===== src/rtl/bram_frame_reader.sv =====
// bram_frame_reader: streams one FRAME_WIDTH x FRAME_HEIGHT frame out of a
// BRAM with combinational read data, using a valid/ready output handshake.
// The read address is always y*FRAME_WIDTH + x and advances only when a new
// pixel is loaded into the output register, so backpressure never drops or
// repeats a beat.
// Build option: define FRAME_READER_LOOP_EN for continuous back-to-back
// frames (the block stays in RUN and wraps to address 0 after each eof).
// Without it, each start produces exactly one frame.
module bram_frame_reader #(
    parameter int FRAME_WIDTH     = 720,
    parameter int FRAME_HEIGHT    = 540,
    parameter int BRAM_DATA_WIDTH = 12,
    parameter int BRAM_ADDR_WIDTH = 19
) (
    input  logic                       clock,
    input  logic                       reset,
    input  logic                       start,
    output logic [BRAM_ADDR_WIDTH-1:0] rd_addr,
    input  logic [BRAM_DATA_WIDTH-1:0] bram_dout,
    output logic [BRAM_DATA_WIDTH-1:0] out_data,
    output logic                       out_valid,
    input  logic                       out_ready,
    output logic                       out_sof,
    output logic                       out_eol,
    output logic                       out_eof,
    output logic                       busy,
    output logic                       done
);

    localparam int XW = (FRAME_WIDTH  > 1) ? $clog2(FRAME_WIDTH)  : 1;
    localparam int YW = (FRAME_HEIGHT > 1) ? $clog2(FRAME_HEIGHT) : 1;
    localparam logic [XW-1:0] X_LAST = XW'(FRAME_WIDTH - 1);
    localparam logic [YW-1:0] Y_LAST = YW'(FRAME_HEIGHT - 1);

    // A whole frame has to be addressable by the BRAM port.
    if (FRAME_WIDTH * FRAME_HEIGHT > 2 ** BRAM_ADDR_WIDTH) begin : g_size_check
        $error("bram_frame_reader: frame does not fit in BRAM_ADDR_WIDTH");
    end

    typedef enum logic [1:0] {
        ST_IDLE  = 2'd0,
        ST_RUN   = 2'd1,
        ST_DRAIN = 2'd2
    } state_t;

    state_t                     state_q, state_d;
    logic [BRAM_ADDR_WIDTH-1:0] rd_addr_q, rd_addr_d;
    logic [XW-1:0]              x_q, x_d;
    logic [YW-1:0]              y_q, y_d;
    logic [BRAM_DATA_WIDTH-1:0] out_data_q, out_data_d;
    logic                       out_valid_q, out_valid_d;
    logic                       out_sof_q, out_sof_d;
    logic                       out_eol_q, out_eol_d;
    logic                       out_eof_q, out_eof_d;

    logic xfer;
    logic load;
    logic x_last;
    logic y_last;

    // Next-state logic: frame counters, output register loading and FSM.
    always_comb begin
        state_d     = state_q;
        rd_addr_d   = rd_addr_q;
        x_d         = x_q;
        y_d         = y_q;
        out_data_d  = out_data_q;
        out_valid_d = out_valid_q;
        out_sof_d   = out_sof_q;
        out_eol_d   = out_eol_q;
        out_eof_d   = out_eof_q;

        xfer   = out_valid_q && out_ready;
        load   = (state_q == ST_RUN) && (!out_valid_q || out_ready);
        x_last = (x_q == X_LAST);
        y_last = (y_q == Y_LAST);

        case (state_q)
            ST_IDLE: begin
                rd_addr_d = '0;
                x_d       = '0;
                y_d       = '0;
                if (start) begin
                    state_d = ST_RUN;
                end
            end

            ST_RUN: begin
                // A transfer without a load cannot happen here: ready always
                // makes room for the next pixel in the same cycle.
                if (load) begin
                    out_data_d  = bram_dout;
                    out_valid_d = 1'b1;
                    out_sof_d   = (x_q == '0) && (y_q == '0);
                    out_eol_d   = x_last;
                    out_eof_d   = x_last && y_last;
                    if (x_last && y_last) begin
                        rd_addr_d = '0;
                        x_d       = '0;
                        y_d       = '0;
`ifdef FRAME_READER_LOOP_EN
                        state_d   = ST_RUN;
`else
                        state_d   = ST_DRAIN;
`endif
                    end else if (x_last) begin
                        rd_addr_d = rd_addr_q + 1'b1;
                        x_d       = '0;
                        y_d       = y_q + 1'b1;
                    end else begin
                        rd_addr_d = rd_addr_q + 1'b1;
                        x_d       = x_q + 1'b1;
                    end
                end
            end

            ST_DRAIN: begin
                // Hold the eof pixel until downstream takes it.
                if (xfer) begin
                    out_valid_d = 1'b0;
                    out_sof_d   = 1'b0;
                    out_eol_d   = 1'b0;
                    out_eof_d   = 1'b0;
                    state_d     = ST_IDLE;
                end
            end

            default: begin
                state_d = ST_IDLE;
            end
        endcase
    end

    // State, counters and output register; reset abandons any partial frame.
    always_ff @(posedge clock or posedge reset) begin
        if (reset) begin
            state_q     <= ST_IDLE;
            rd_addr_q   <= '0;
            x_q         <= '0;
            y_q         <= '0;
            out_data_q  <= '0;
            out_valid_q <= 1'b0;
            out_sof_q   <= 1'b0;
            out_eol_q   <= 1'b0;
            out_eof_q   <= 1'b0;
        end else begin
            state_q     <= state_d;
            rd_addr_q   <= rd_addr_d;
            x_q         <= x_d;
            y_q         <= y_d;
            out_data_q  <= out_data_d;
            out_valid_q <= out_valid_d;
            out_sof_q   <= out_sof_d;
            out_eol_q   <= out_eol_d;
            out_eof_q   <= out_eof_d;
        end
    end

    // Outputs; done marks the cycle in which the eof pixel is accepted.
    always_comb begin
        rd_addr   = rd_addr_q;
        out_data  = out_data_q;
        out_valid = out_valid_q;
        out_sof   = out_sof_q;
        out_eol   = out_eol_q;
        out_eof   = out_eof_q;
        busy      = (state_q != ST_IDLE);
        done      = out_valid_q && out_ready && out_eof_q;
    end

endmodule


===== config.mk =====
export PLATFORM = asap7
export DESIGN_NAME = bram_frame_reader
export DESIGN_NICKNAME = d
export VERILOG_FILES = /design/src/rtl/bram_frame_reader.sv
export SDC_FILE = /design/constraint.sdc
export NUM_CORES = 1
export LEC_CHECK = 0
export ABC_AREA = 1
export BUFFER_PORTS_ARGS = -buffer_cell BUFx4_ASAP7_75t_R
export CAP_MARGIN = 20
export CELL_PAD_IN_SITES_DETAIL_PLACEMENT = 1
export CELL_PAD_IN_SITES_GLOBAL_PLACEMENT = 2
export CORE_ASPECT_RATIO = 1.1
export CORE_UTILIZATION = 35
export CORNER = BC
export DETAILED_ROUTE_END_ITERATION = 16
export PLACE_DENSITY_LB_ADDON = 0.1
export RECOVER_POWER = 25
export REMOVE_ABC_BUFFERS = 1
export SLEW_MARGIN = 20
export SYNTH_ARGS = -nofsm -noshare
export SYNTH_HDL_FRONTEND = slang
export SYNTH_SLANG_ARGS = --single-unit

===== constraint.sdc =====
# times in ps, capacitances in fF
create_clock -name clock -period 200 [get_ports clock]
set_clock_uncertainty 5 [all_clocks]
set_input_delay 40 -clock clock [delete_from_list [all_inputs] [get_ports clock]]
set_output_delay 40 -clock clock [all_outputs]
set_load 2 [all_outputs]

==> results of run 1 <==
==> power breakdown <==
part | internal [mW] | switching [mW]
sequential | 0.456 | 0.0768
clock | 0.237 | 0.171
combinational | 0.337 | 0.302
==> cells by family after synthesis <==
kind of cell | share of synthesized area [%]
AO/OA/AOI/OAI | 13.2
flip-flops | 43.1
AND/OR/NAND/NOR | 33.3
buffers and inverters | 7.48
XOR/XNOR | 2.88
other | 0.0873
==> worst reg2reg max path, stage by stage, from the launching register on <==
cell and delay (ps):
DFFASRHQNx1 46, INVx3 12, NAND2x2 9, OAI21x1 19, BUFx6f 20, NOR2x2 12, NAND2x2 12, NOR2x2 14
NAND2x1 12, AND3x2 22
==> repair_timing <==
| action | 4_1_cts | 5_1_grt |
|---|---|---|
| gates resized for setup | 6 | 1 |
| setup buffers | 7 | 11 |
| pin swaps | 3 | 8 |
| gates cloned | 1 | 0 |
| endpoints found under the setup margin | 13 | 30 |
==> cell type report <==
type                       count  area, um2
timing repair buffer         110       10.8
clock inverter                 3      0.219
inverter                      64       2.92
clock buffer                  13       1.79
fill                         972       73.4
tie                           57       2.49
sequential                    57       21.6
tap                           92       2.68
multi-input combinational    235       24.9
==> cell usage in the layout (no fill, tap or decap), types with 15 or more instances in the layout <==
cell type	Yosys	routed
BUFx3	1	50
AND3x1	25	25
AND2x2	16	15
AO21x1	22	22
INVx1	61	59
TIEHIx1	1	57
NOR2x1	48	48
BUFx4	0	60
NAND2x1	29	29
DFFASRHQNx1	57	57
OAI21x1	18	18
==> worst paths after layout <==
path | start | endpoint | slack, ps | depth (start not counted)
min in group asynchronous | reset | rd_addr[18]$_DFFE_PP0P_ | 48 | 3
hold / removal | start | state_q[0]$_DFFE_PP0P_ | 10 | 3
setup / recovery | out_valid$_DFFE_PP0P_ | rd_addr[4]$_DFFE_PP0P_ | 4 | 9
setup reg to reg | out_valid$_DFFE_PP0P_ | rd_addr[4]$_DFFE_PP0P_ | 4 | 9
max in group asynchronous | reset | out_valid$_DFFE_PP0P_ | 101 | 3
hold reg to reg | out_data[6]$_DFFE_PP0P_ | out_data[6]$_DFFE_PP0P_ | 43 | 2
==> routing by layer <==
layer / vias up / global-route usage (%) / routed length [um]
M7: - / 0 / 0
M6: 0 / 0 / 0
M5: 0 / 2.76 / 35
M4: 37 / 2.03 / 54
M3: 116 / 15.7 / 583
M2: 2050 / 15.5 / 437
M1: 1436 / - / -
==> flip-flops by register name, indices dropped and copies added, names as in the netlist <==
name       count
state_q        2
out_data      12
out_sof        1
out_eol        1
rd_addr       19
out_eof        1
out_valid      1
x_q           10
y_q           10
==> stage by stage <==
step                util (%)  cell area [um2]  worst slack, ps
floorplan                  -             51.7            -60.0
global placement        45.1             63.5            -4.86
detailed placement      45.1             63.5            -6.99
CTS                     47.2             66.5             1.56
global route            47.9             67.4            -2.11
finish                  47.9             67.4             4.15
==> qor.csv, run 1 <==
metric,value,unit
worstSetupPathType,reg -> reg,
path_buf_inv,2,
grt_pass1_vias,3595,
yosys.area.top_type,DFFASRHQNx1,
post-route-period-util,97.9,%
fin_total_pwr,1.58,mW
p_leak,38.2,nW
cts-root-buf,BUFx4,
maxSlewViolCount,0,
max_stage_delay,46,ps
hp-class,in -> reg,
final_cells,631,
cellPowerDensity,23400,nW/um2
drive_gt1_share,34.7,%
cts_buffer_depth,2,
io_buffer_count,52,
gp_congestion,0.535,
grt_pass1_wl,1.80,mm
tns,0,ps
initial_utilization,35.6,%
die_w,13.4,um
viasPerCell,5.77,
crit_chain,INVx3 -> NAND2x2 -> OAI21x1 -> BUFx6f -> NOR2x2 -> NAND2x2 -> NOR2x2 -> NAND2x1 -> AND3x2,
drv_cap,0,
grtUsageTotal,7.40,%
synth.area.top_cells,"DFFASRHQNx1 (43%), NOR2x1 (8.4%), INVx1 (5.3%)",
cp-end-kind,flop,
cp_slowest_cell,DFFASRHQNx1,
slew_headroom,38.8,%
syn-mean-instance-area,0.138,um2
required,227,ps
ys_seq_area_share,43.1,%
crit_fanout,6,
worst_pin_slew,196,ps
yosysMostFrequentCell,INVx1,
ctsHoldBuffers,0,
wirelength,1.11,mm
hold_violations,0,
gr-total-overflow,0,
grt_setup_unrepaired,true,
drtIter0Drc,53,
num_vias,3639,
syn-cell-area,50.1,um2
worst_hold_slack,10.3,ps
fmax,5.11,GHz
clk_latency,47,ps
area_growth,34.5,%
grt_start_max_net_pins,58,
crit_family,simple AND/OR/NAND/NOR gates,
synth_top_area_share,43.1,%
core,141,um2
setup_viol,0,
cts_buffers,9,
die_y,14.5,um
ant_nets,0,
cts_tree,done,
antenna_cells,0,
io_pins,53,
dieArea,195,um2
yosys-top-cells-count,"INVx1 (61), DFFASRHQNx1 (57), NOR2x1 (48), NAND2x1 (29), AND3x1 (25)",
yosys_register_bits,57,
drc,0,
fin_nets,550,
dr.pass1.iters,2,
async_reset_ff_share,100,%
synthCells,364,
dp_hpwl,829,um
max-vdd-ir-drop,4.94,mV
arrival,223,ps
clkTransAtPathRegs,15,ps
num_rows,46,
routedWlPerCell,1.76,um
cts_max_level,3,
cts_sinks,57,
yosys_most_used_dff,DFFASRHQNx1,
placed_cells,596,
status,finished clean,
startpoint_type,flop,
synthDistinctLibCells,34,
min_period,196,ps
yosysWarnings,1,
No activity file was read; power rests on OpenSTA's default activity.
==> inputs of run 2 (changes only) <==
GPL_ROUTABILITY_DRIVEN = 0   (was not set)
SETUP_SLACK_MARGIN = 20.0   (was not set)
==> qor.csv, run 2 (synthesis gave the netlist of run 1 again) <==
metric,value,unit,change
io_pins,53,,unchanged
ant_nets,0,,unchanged
num_vias,3843,,+5.6%
status,finished clean,,
fmax,5.05,GHz,-1.0%
placed_cells,596,,unchanged
p_leak,43.9,nW,+15%
wirelength,1.21,mm,+8.8%
drv_cap,0,,unchanged
grt_pass1_wl,1.89,mm,+5.3%
drive_gt1_share,42.9,%,+8.2 points
initial_utilization,35.6,%,unchanged
clk_latency,47,ps,about the same
max-vdd-ir-drop,5.63,mV,+14%
pre_cts_ws,-6.99,ps,unchanged
grtUsageTotal,7.82,%,+0.42 points
die_w,13.4,um,unchanged
cts_buffer_depth,2,,unchanged
crit_chain,NOR2x2 -> NAND2x1 -> NOR2x1 -> NAND2x1 -> AOI21x1 -> NAND2x2 -> BUFx6f -> OAI21x1 -> NOR2x2,,
ctsHoldBuffers,0,,unchanged
cp_slowest_cell,DFFASRHQNx1,,
dr.pass1.iters,3,,+1
grt_setup_unrepaired,true,,
grt_start_max_net_pins,58,,unchanged
setup_viol,0,,unchanged
maxSlewViolCount,0,,unchanged
cts_sinks,57,,unchanged
worstSetupPathType,reg -> reg,,
gr-total-overflow,0,,unchanged
crit_fanout,5,,-1
drc,0,,unchanged
worst_pin_slew,196,ps,+0.0717 ps
fin_nets,592,,+7.6%
cts_tree,done,,
dp_hpwl,829,um,unchanged
cp-end-kind,flop,,
p_sw_share,34.4,%,-0.34 points
mostFrequentLayoutCells,"BUFx3 (85), DFFASRHQNx1 (57), TIEHIx1 (57)",,
grt_pass1_vias,3784,,+5.3%
post-route-period-util,99.0,%,+1.0 points
max_stage_delay,50,ps,+4 ps
p_seq_share,30.6,%,-3.1 points
core,141,um2,unchanged
cellPowerDensity,23600,nW/um2,+0.72%
path_buf_inv,1,,-1
clkTransAtPathRegs,16,ps,about the same
largest_reg_flops,19,,unchanged
viasPerCell,5.71,,-0.98%
io_buffer_count,52,,unchanged
antenna_cells,0,,unchanged
cts_max_level,3,,unchanged
die_y,14.5,um,unchanged
fin_ws,2.08,ps,-2.07 ps
cts-root-buf,BUFx4,,
p_sw,591,uW,+7.5%
p_int,1.13,mW,+9.2%
p_clk_share,23.8,%,-2.0 points
slew_headroom,38.8,%,about the same
required,227,ps,about the same
cts_buffers,9,,unchanged
layout.cells.most_common,BUFx3,,
final_cells,673,,+6.7%
dieArea,195,um2,unchanged
hp-start,start,,
worstReg2RegStart,x_q[6]$_DFFE_PP0P_,,
crit_family,simple AND/OR/NAND/NOR gates,,
startpoint_type,flop,,
hp-class,in -> reg,,
routedWlPerCell,1.79,um,+2.0%
area_growth,45.1,%,
drtIter0Drc,74,,+40%
min_period,198,ps,+2.07 ps
critPathLaunch,x_q[6]$_DFFE_PP0P_,,
hold_violations,0,,unchanged
power_frac_comb,45.6,%,+5.2 points
arrival,225,ps,about the same
num_rows,46,,unchanged
-- run 2: tightest hold or removal path, stage by stage --
cell and delay, ps:
BUFx4 16, OAI21x1 11, OAI21x1 7
-- run 2: final cells by class --
| class | instances | area, um2 |
|---|---|---|
| inverter | 64 | 3.13 |
| sequential | 57 | 21.6 |
| clock inverter | 3 | 0.219 |
| fill | 1000 | 68.1 |
| clock buffer | 13 | 1.79 |
| timing repair buffer | 151 | 15.0 |
| tap | 92 | 2.68 |
| multi-input combinational | 236 | 25.7 |
| tie | 57 | 2.49 |
-- run 2: per-layer routing --
layer | vias up | part of all wire [%] | wire length (um) | track usage, %
M1 | 1520 | - | - | -
M2 | 2158 | 38 | 455 | 16.0
M3 | 125 | 54 | 654 | 17.0
M4 | 40 | 4.9 | 59 | 1.91
M5 | 0 | 3.2 | 39 | 2.97
M6 | 0 | 0 | 0 | 0
M7 | - | 0 | 0 | 0
-- run 2: power by group through the flow --
| stage | Combinational (mW) | Clock (mW) | Sequential, mW |
|---|---|---|---|
| floorplan | 0.394 | 0 | 0.561 |
| global placement | 0.629 | 0 | 0.541 |
| detailed placement | 0.632 | 0 | 0.542 |
| CTS | 0.718 | 0.417 | 0.526 |
| global route | 0.816 | 0.432 | 0.531 |
| finish | 0.782 | 0.408 | 0.526 |
-- run 2: through the flow --
| step | utilization [%] | area (um2) | power [mW] | hold slack, ps | TNS [ps] |
|---|---|---|---|---|---|
| global placement | 45.1 | 63.5 | 1.17 | 42.5 | -10.5 |
| finish | 51.6 | 72.7 | 1.72 | 10.5 | 0 |
| CTS | 49.6 | 69.8 | 1.66 | 8.25 | 0 |
| floorplan | - | 51.7 | 0.954 | 39.0 | -1193 |
| detailed placement | 45.1 | 63.5 | 1.17 | 42.5 | -13.2 |
| global route | 51.6 | 72.7 | 1.78 | 6.77 | -22.6 |
-- run 2: path summary, 6_finish.rpt --
path,endpoint,slack [ps],depth (start not counted)
setup / recovery,y_q[8]$_DFFE_PP0P_,2,9
hold / removal,state_q[0]$_DFFE_PP0P_,10,3
setup reg to reg,y_q[8]$_DFFE_PP0P_,2,9
hold reg to reg,out_data[10]$_DFFE_PP0P_,42,2
max in group asynchronous,out_valid$_DFFE_PP0P_,102,3
min in group asynchronous,rd_addr[18]$_DFFE_PP0P_,49,3
-- run 2: timing repair --
action,in CTS,in global routing
gates cloned,3,0
endpoints found under the setup margin,62,66
setup buffers,36,22
pin swaps,25,30
resized for setup,28,28
==> inputs of run 3 (changes only) <==
ABC_AREA = not set   (was 1)
==> qor.csv, run 3 <==
metric,value,unit,change
status,finished with violations,,
grt_pass1_wl,1.69,mm,-11%
yosys_most_used_dff,DFFASRHQNx1,,
hold_violations,0,,unchanged
die_w,12.7,um,-5.0%
p_leak,44.4,nW,+1.3%
synth_comb_area_leader,simple AND/OR/NAND/NOR gates,,
clk_latency,46,ps,about the same
p_int,937,uW,-17%
p_clk_share,32.1,%,+8.3 points
dp_hpwl,745,um,-10%
synthSimpleGateAreaFrac,26.1,%,-7.2 points
violations,negative setup slack,,
slew_headroom,39.0,%,+0.15 points
io_buffer_count,52,,unchanged
fin_total_pwr,1.33,mW,-23%
core,124,um2,-12%
drc,0,,unchanged
dr.pass1.iters,2,,-1
io_pins,53,,unchanged
pre_cts_ws,-16.6,ps,-9.61 ps
cts-root-buf,BUFx4,,
worstSetupPathType,reg -> reg,,
routedWlPerCell,1.81,um,+0.62%
worst_hold_slack,18.7,ps,+8.18 ps
yosys_register_bits,57,,unchanged
register_area,21.6,um2,unchanged
synthDistinctLibCells,29,,-15%
tns,-248,ps,-248 ps
grt_start_max_net_pins,58,,unchanged
yosysWarnings,1,,unchanged
cellPowerDensity,20200,nW/um2,-14%
ant_nets,0,,unchanged
async_reset_ff_share,100,%,unchanged
max-vdd-ir-drop,9.40,mV,+67%
dieArea,176,um2,-9.9%
wirelength,1.07,mm,-11%
drv_cap,0,,unchanged
fmax,4.64,GHz,-8.2%
cts_buffers,9,,unchanged
synth_top_area_share,48.7,%,+5.6 points
syn-mean-instance-area,0.148,um2,+7.4%
cts_max_level,3,,unchanged
p_sw_share,29.4,%,-5.1 points
cts_sinks,57,,unchanged
mostFrequentLayoutCells,"BUFx3 (76), DFFASRHQNx1 (57), TIEHIx1 (57)",,
yosys.area.top_type,DFFASRHQNx1,,
dpl-instance-area,58.8,um2,-7.4%
min_period,216,ps,+17.8 ps
clkTransAtPathRegs,15,ps,about the same
num_vias,3589,,-6.6%
synthXorXnorAreaFrac,4.34,%,+1.5 points
fillers,885,,-12%
grt_pass1_vias,3485,,-7.9%
crit_fanout,4,,-1
largest_reg_flops,19,,unchanged
finish.utilization,52.9,%,+1.3 points
final_cells,593,,-12%
synth-compound-area-share,13.5,%,+0.33 points
multi_input_area,19.8,um2,-23%
r2r_slack,-16,ps,-18 ps
num_rows,43,,-6.5%
hp-class,in -> reg,,
drive_gt1_share,46.4,%,+3.5 points
p_sw,390,uW,-34%
final_cell_area,65.6,um2,-9.7%
cp-end-kind,flop,,
setup_viol,33,,+33
power_frac_comb,37.3,%,-8.3 points
post-route-period-util,108,%,+8.9 points
worst_pin_slew,195,ps,-0.484 ps
grtUsageTotal,7.42,%,-0.40 points
die_y,13.8,um,-5.1%
viasPerCell,6.05,,+6.0%
initial_utilization,35.7,%,+0.16 points
p_seq_share,30.6,%,about the same
fin_ws,-15.7,ps,-17.8 ps
synth_fa_ha_area_share,0,%,unchanged
placed_cells,538,,-9.7%
cts_buffer_depth,2,,unchanged
yosys-top-cells-count,"DFFASRHQNx1 (57), INVx1 (46), OR3x1 (28), AND3x1 (19), OAI21x1 (17)",,
startpoint_type,flop,,
area_growth,47.9,%,
required,226,ps,about the same
grt_setup_unrepaired,true,,
maxSlewViolCount,0,,unchanged
synthCells,300,,-18%
layout.cells.most_common,BUFx3,,
arrival,242,ps,+17 ps
synth.area.top_cells,"DFFASRHQNx1 (49%), OR3x1 (5.5%), INVx1 (4.5%)",,
syn-cell-area,44.4,um2,-11%
drtIter0Drc,103,,+39%
ys_seq_area_share,48.7,%,+5.6 points
yosysMostFrequentCell,DFFASRHQNx1,,
antenna_cells,0,,unchanged
cts_tree,done,,
gr-total-overflow,0,,unchanged
fin_nets,518,,-13%
## run 3: cells by family after synthesis
family	Yosys count
AOI/OAI and AO/OA	55
and+or+nand+nor	116
DFF	57
xor gates and xnor gates	12
buffers and inverters	59
other	1
## run 3: metal layers
layer	global-route usage [%]	vias up	wire, um	part of all wire, %
M5	2.26	0	26	2.4
M6	0	0	0	0
M1	-	1368	-	-
M3	15.0	130	543	51
M7	0	-	0	0
M2	16.6	2059	438	41
M4	2.47	32	62	5.8
## run 3: repair_timing
item	in CTS	in global routing
hold buffers	0	0
pin swaps	28	23
gates cloned	2	1
setup buffers	22	14
resized for setup	27	25
endpoints found under the setup margin	62	64
## run 3: power groups by stage
stage	sequential, mW	combinational, mW	clock, mW
global placement	0.414	0.407	0
global route	0.409	0.514	0.447
finish	0.406	0.495	0.426
floorplan	0.433	0.222	0
detailed placement	0.415	0.409	0
CTS	0.405	0.451	0.432
## run 3: worst paths after layout
kind,start,end,cells after the start
worst max-delay path,state_q[0]$_DFFE_PP0P_,rd_addr[15]$_DFFE_PP0P_,7
worst min-delay path,start,state_q[0]$_DFFE_PP0P_,3
worst max register to register,state_q[0]$_DFFE_PP0P_,rd_addr[15]$_DFFE_PP0P_,7
worst min register to register,out_eof$_DFFE_PP0P_,out_eof$_DFFE_PP0P_,1
max in group asynchronous,reset,y_q[5]$_DFFE_PP0P_,3
min in group asynchronous,reset,out_data[8]$_DFFE_PP0P_,3
## run 3: critical path, stage by stage, from the launching register on
cell and delay (ps):
DFFASRHQNx1 46, BUFx3 18, NOR3x2 9, OR5x1 43
BUFx3 20, OR4x1 29, NAND2x1 10, AND3x1 19
## run 3: cell type report
type                            count  share of cell area [%]
Inverter                           46                    3.27
Timing Repair Buffer              147                    22.7
Tap cell                           86                    3.82
Clock buffer                       16                    3.29
Multi-Input combinational cell    184                    30.2
Sequential cell                    57                    32.9
Tie cell                           57                    3.80
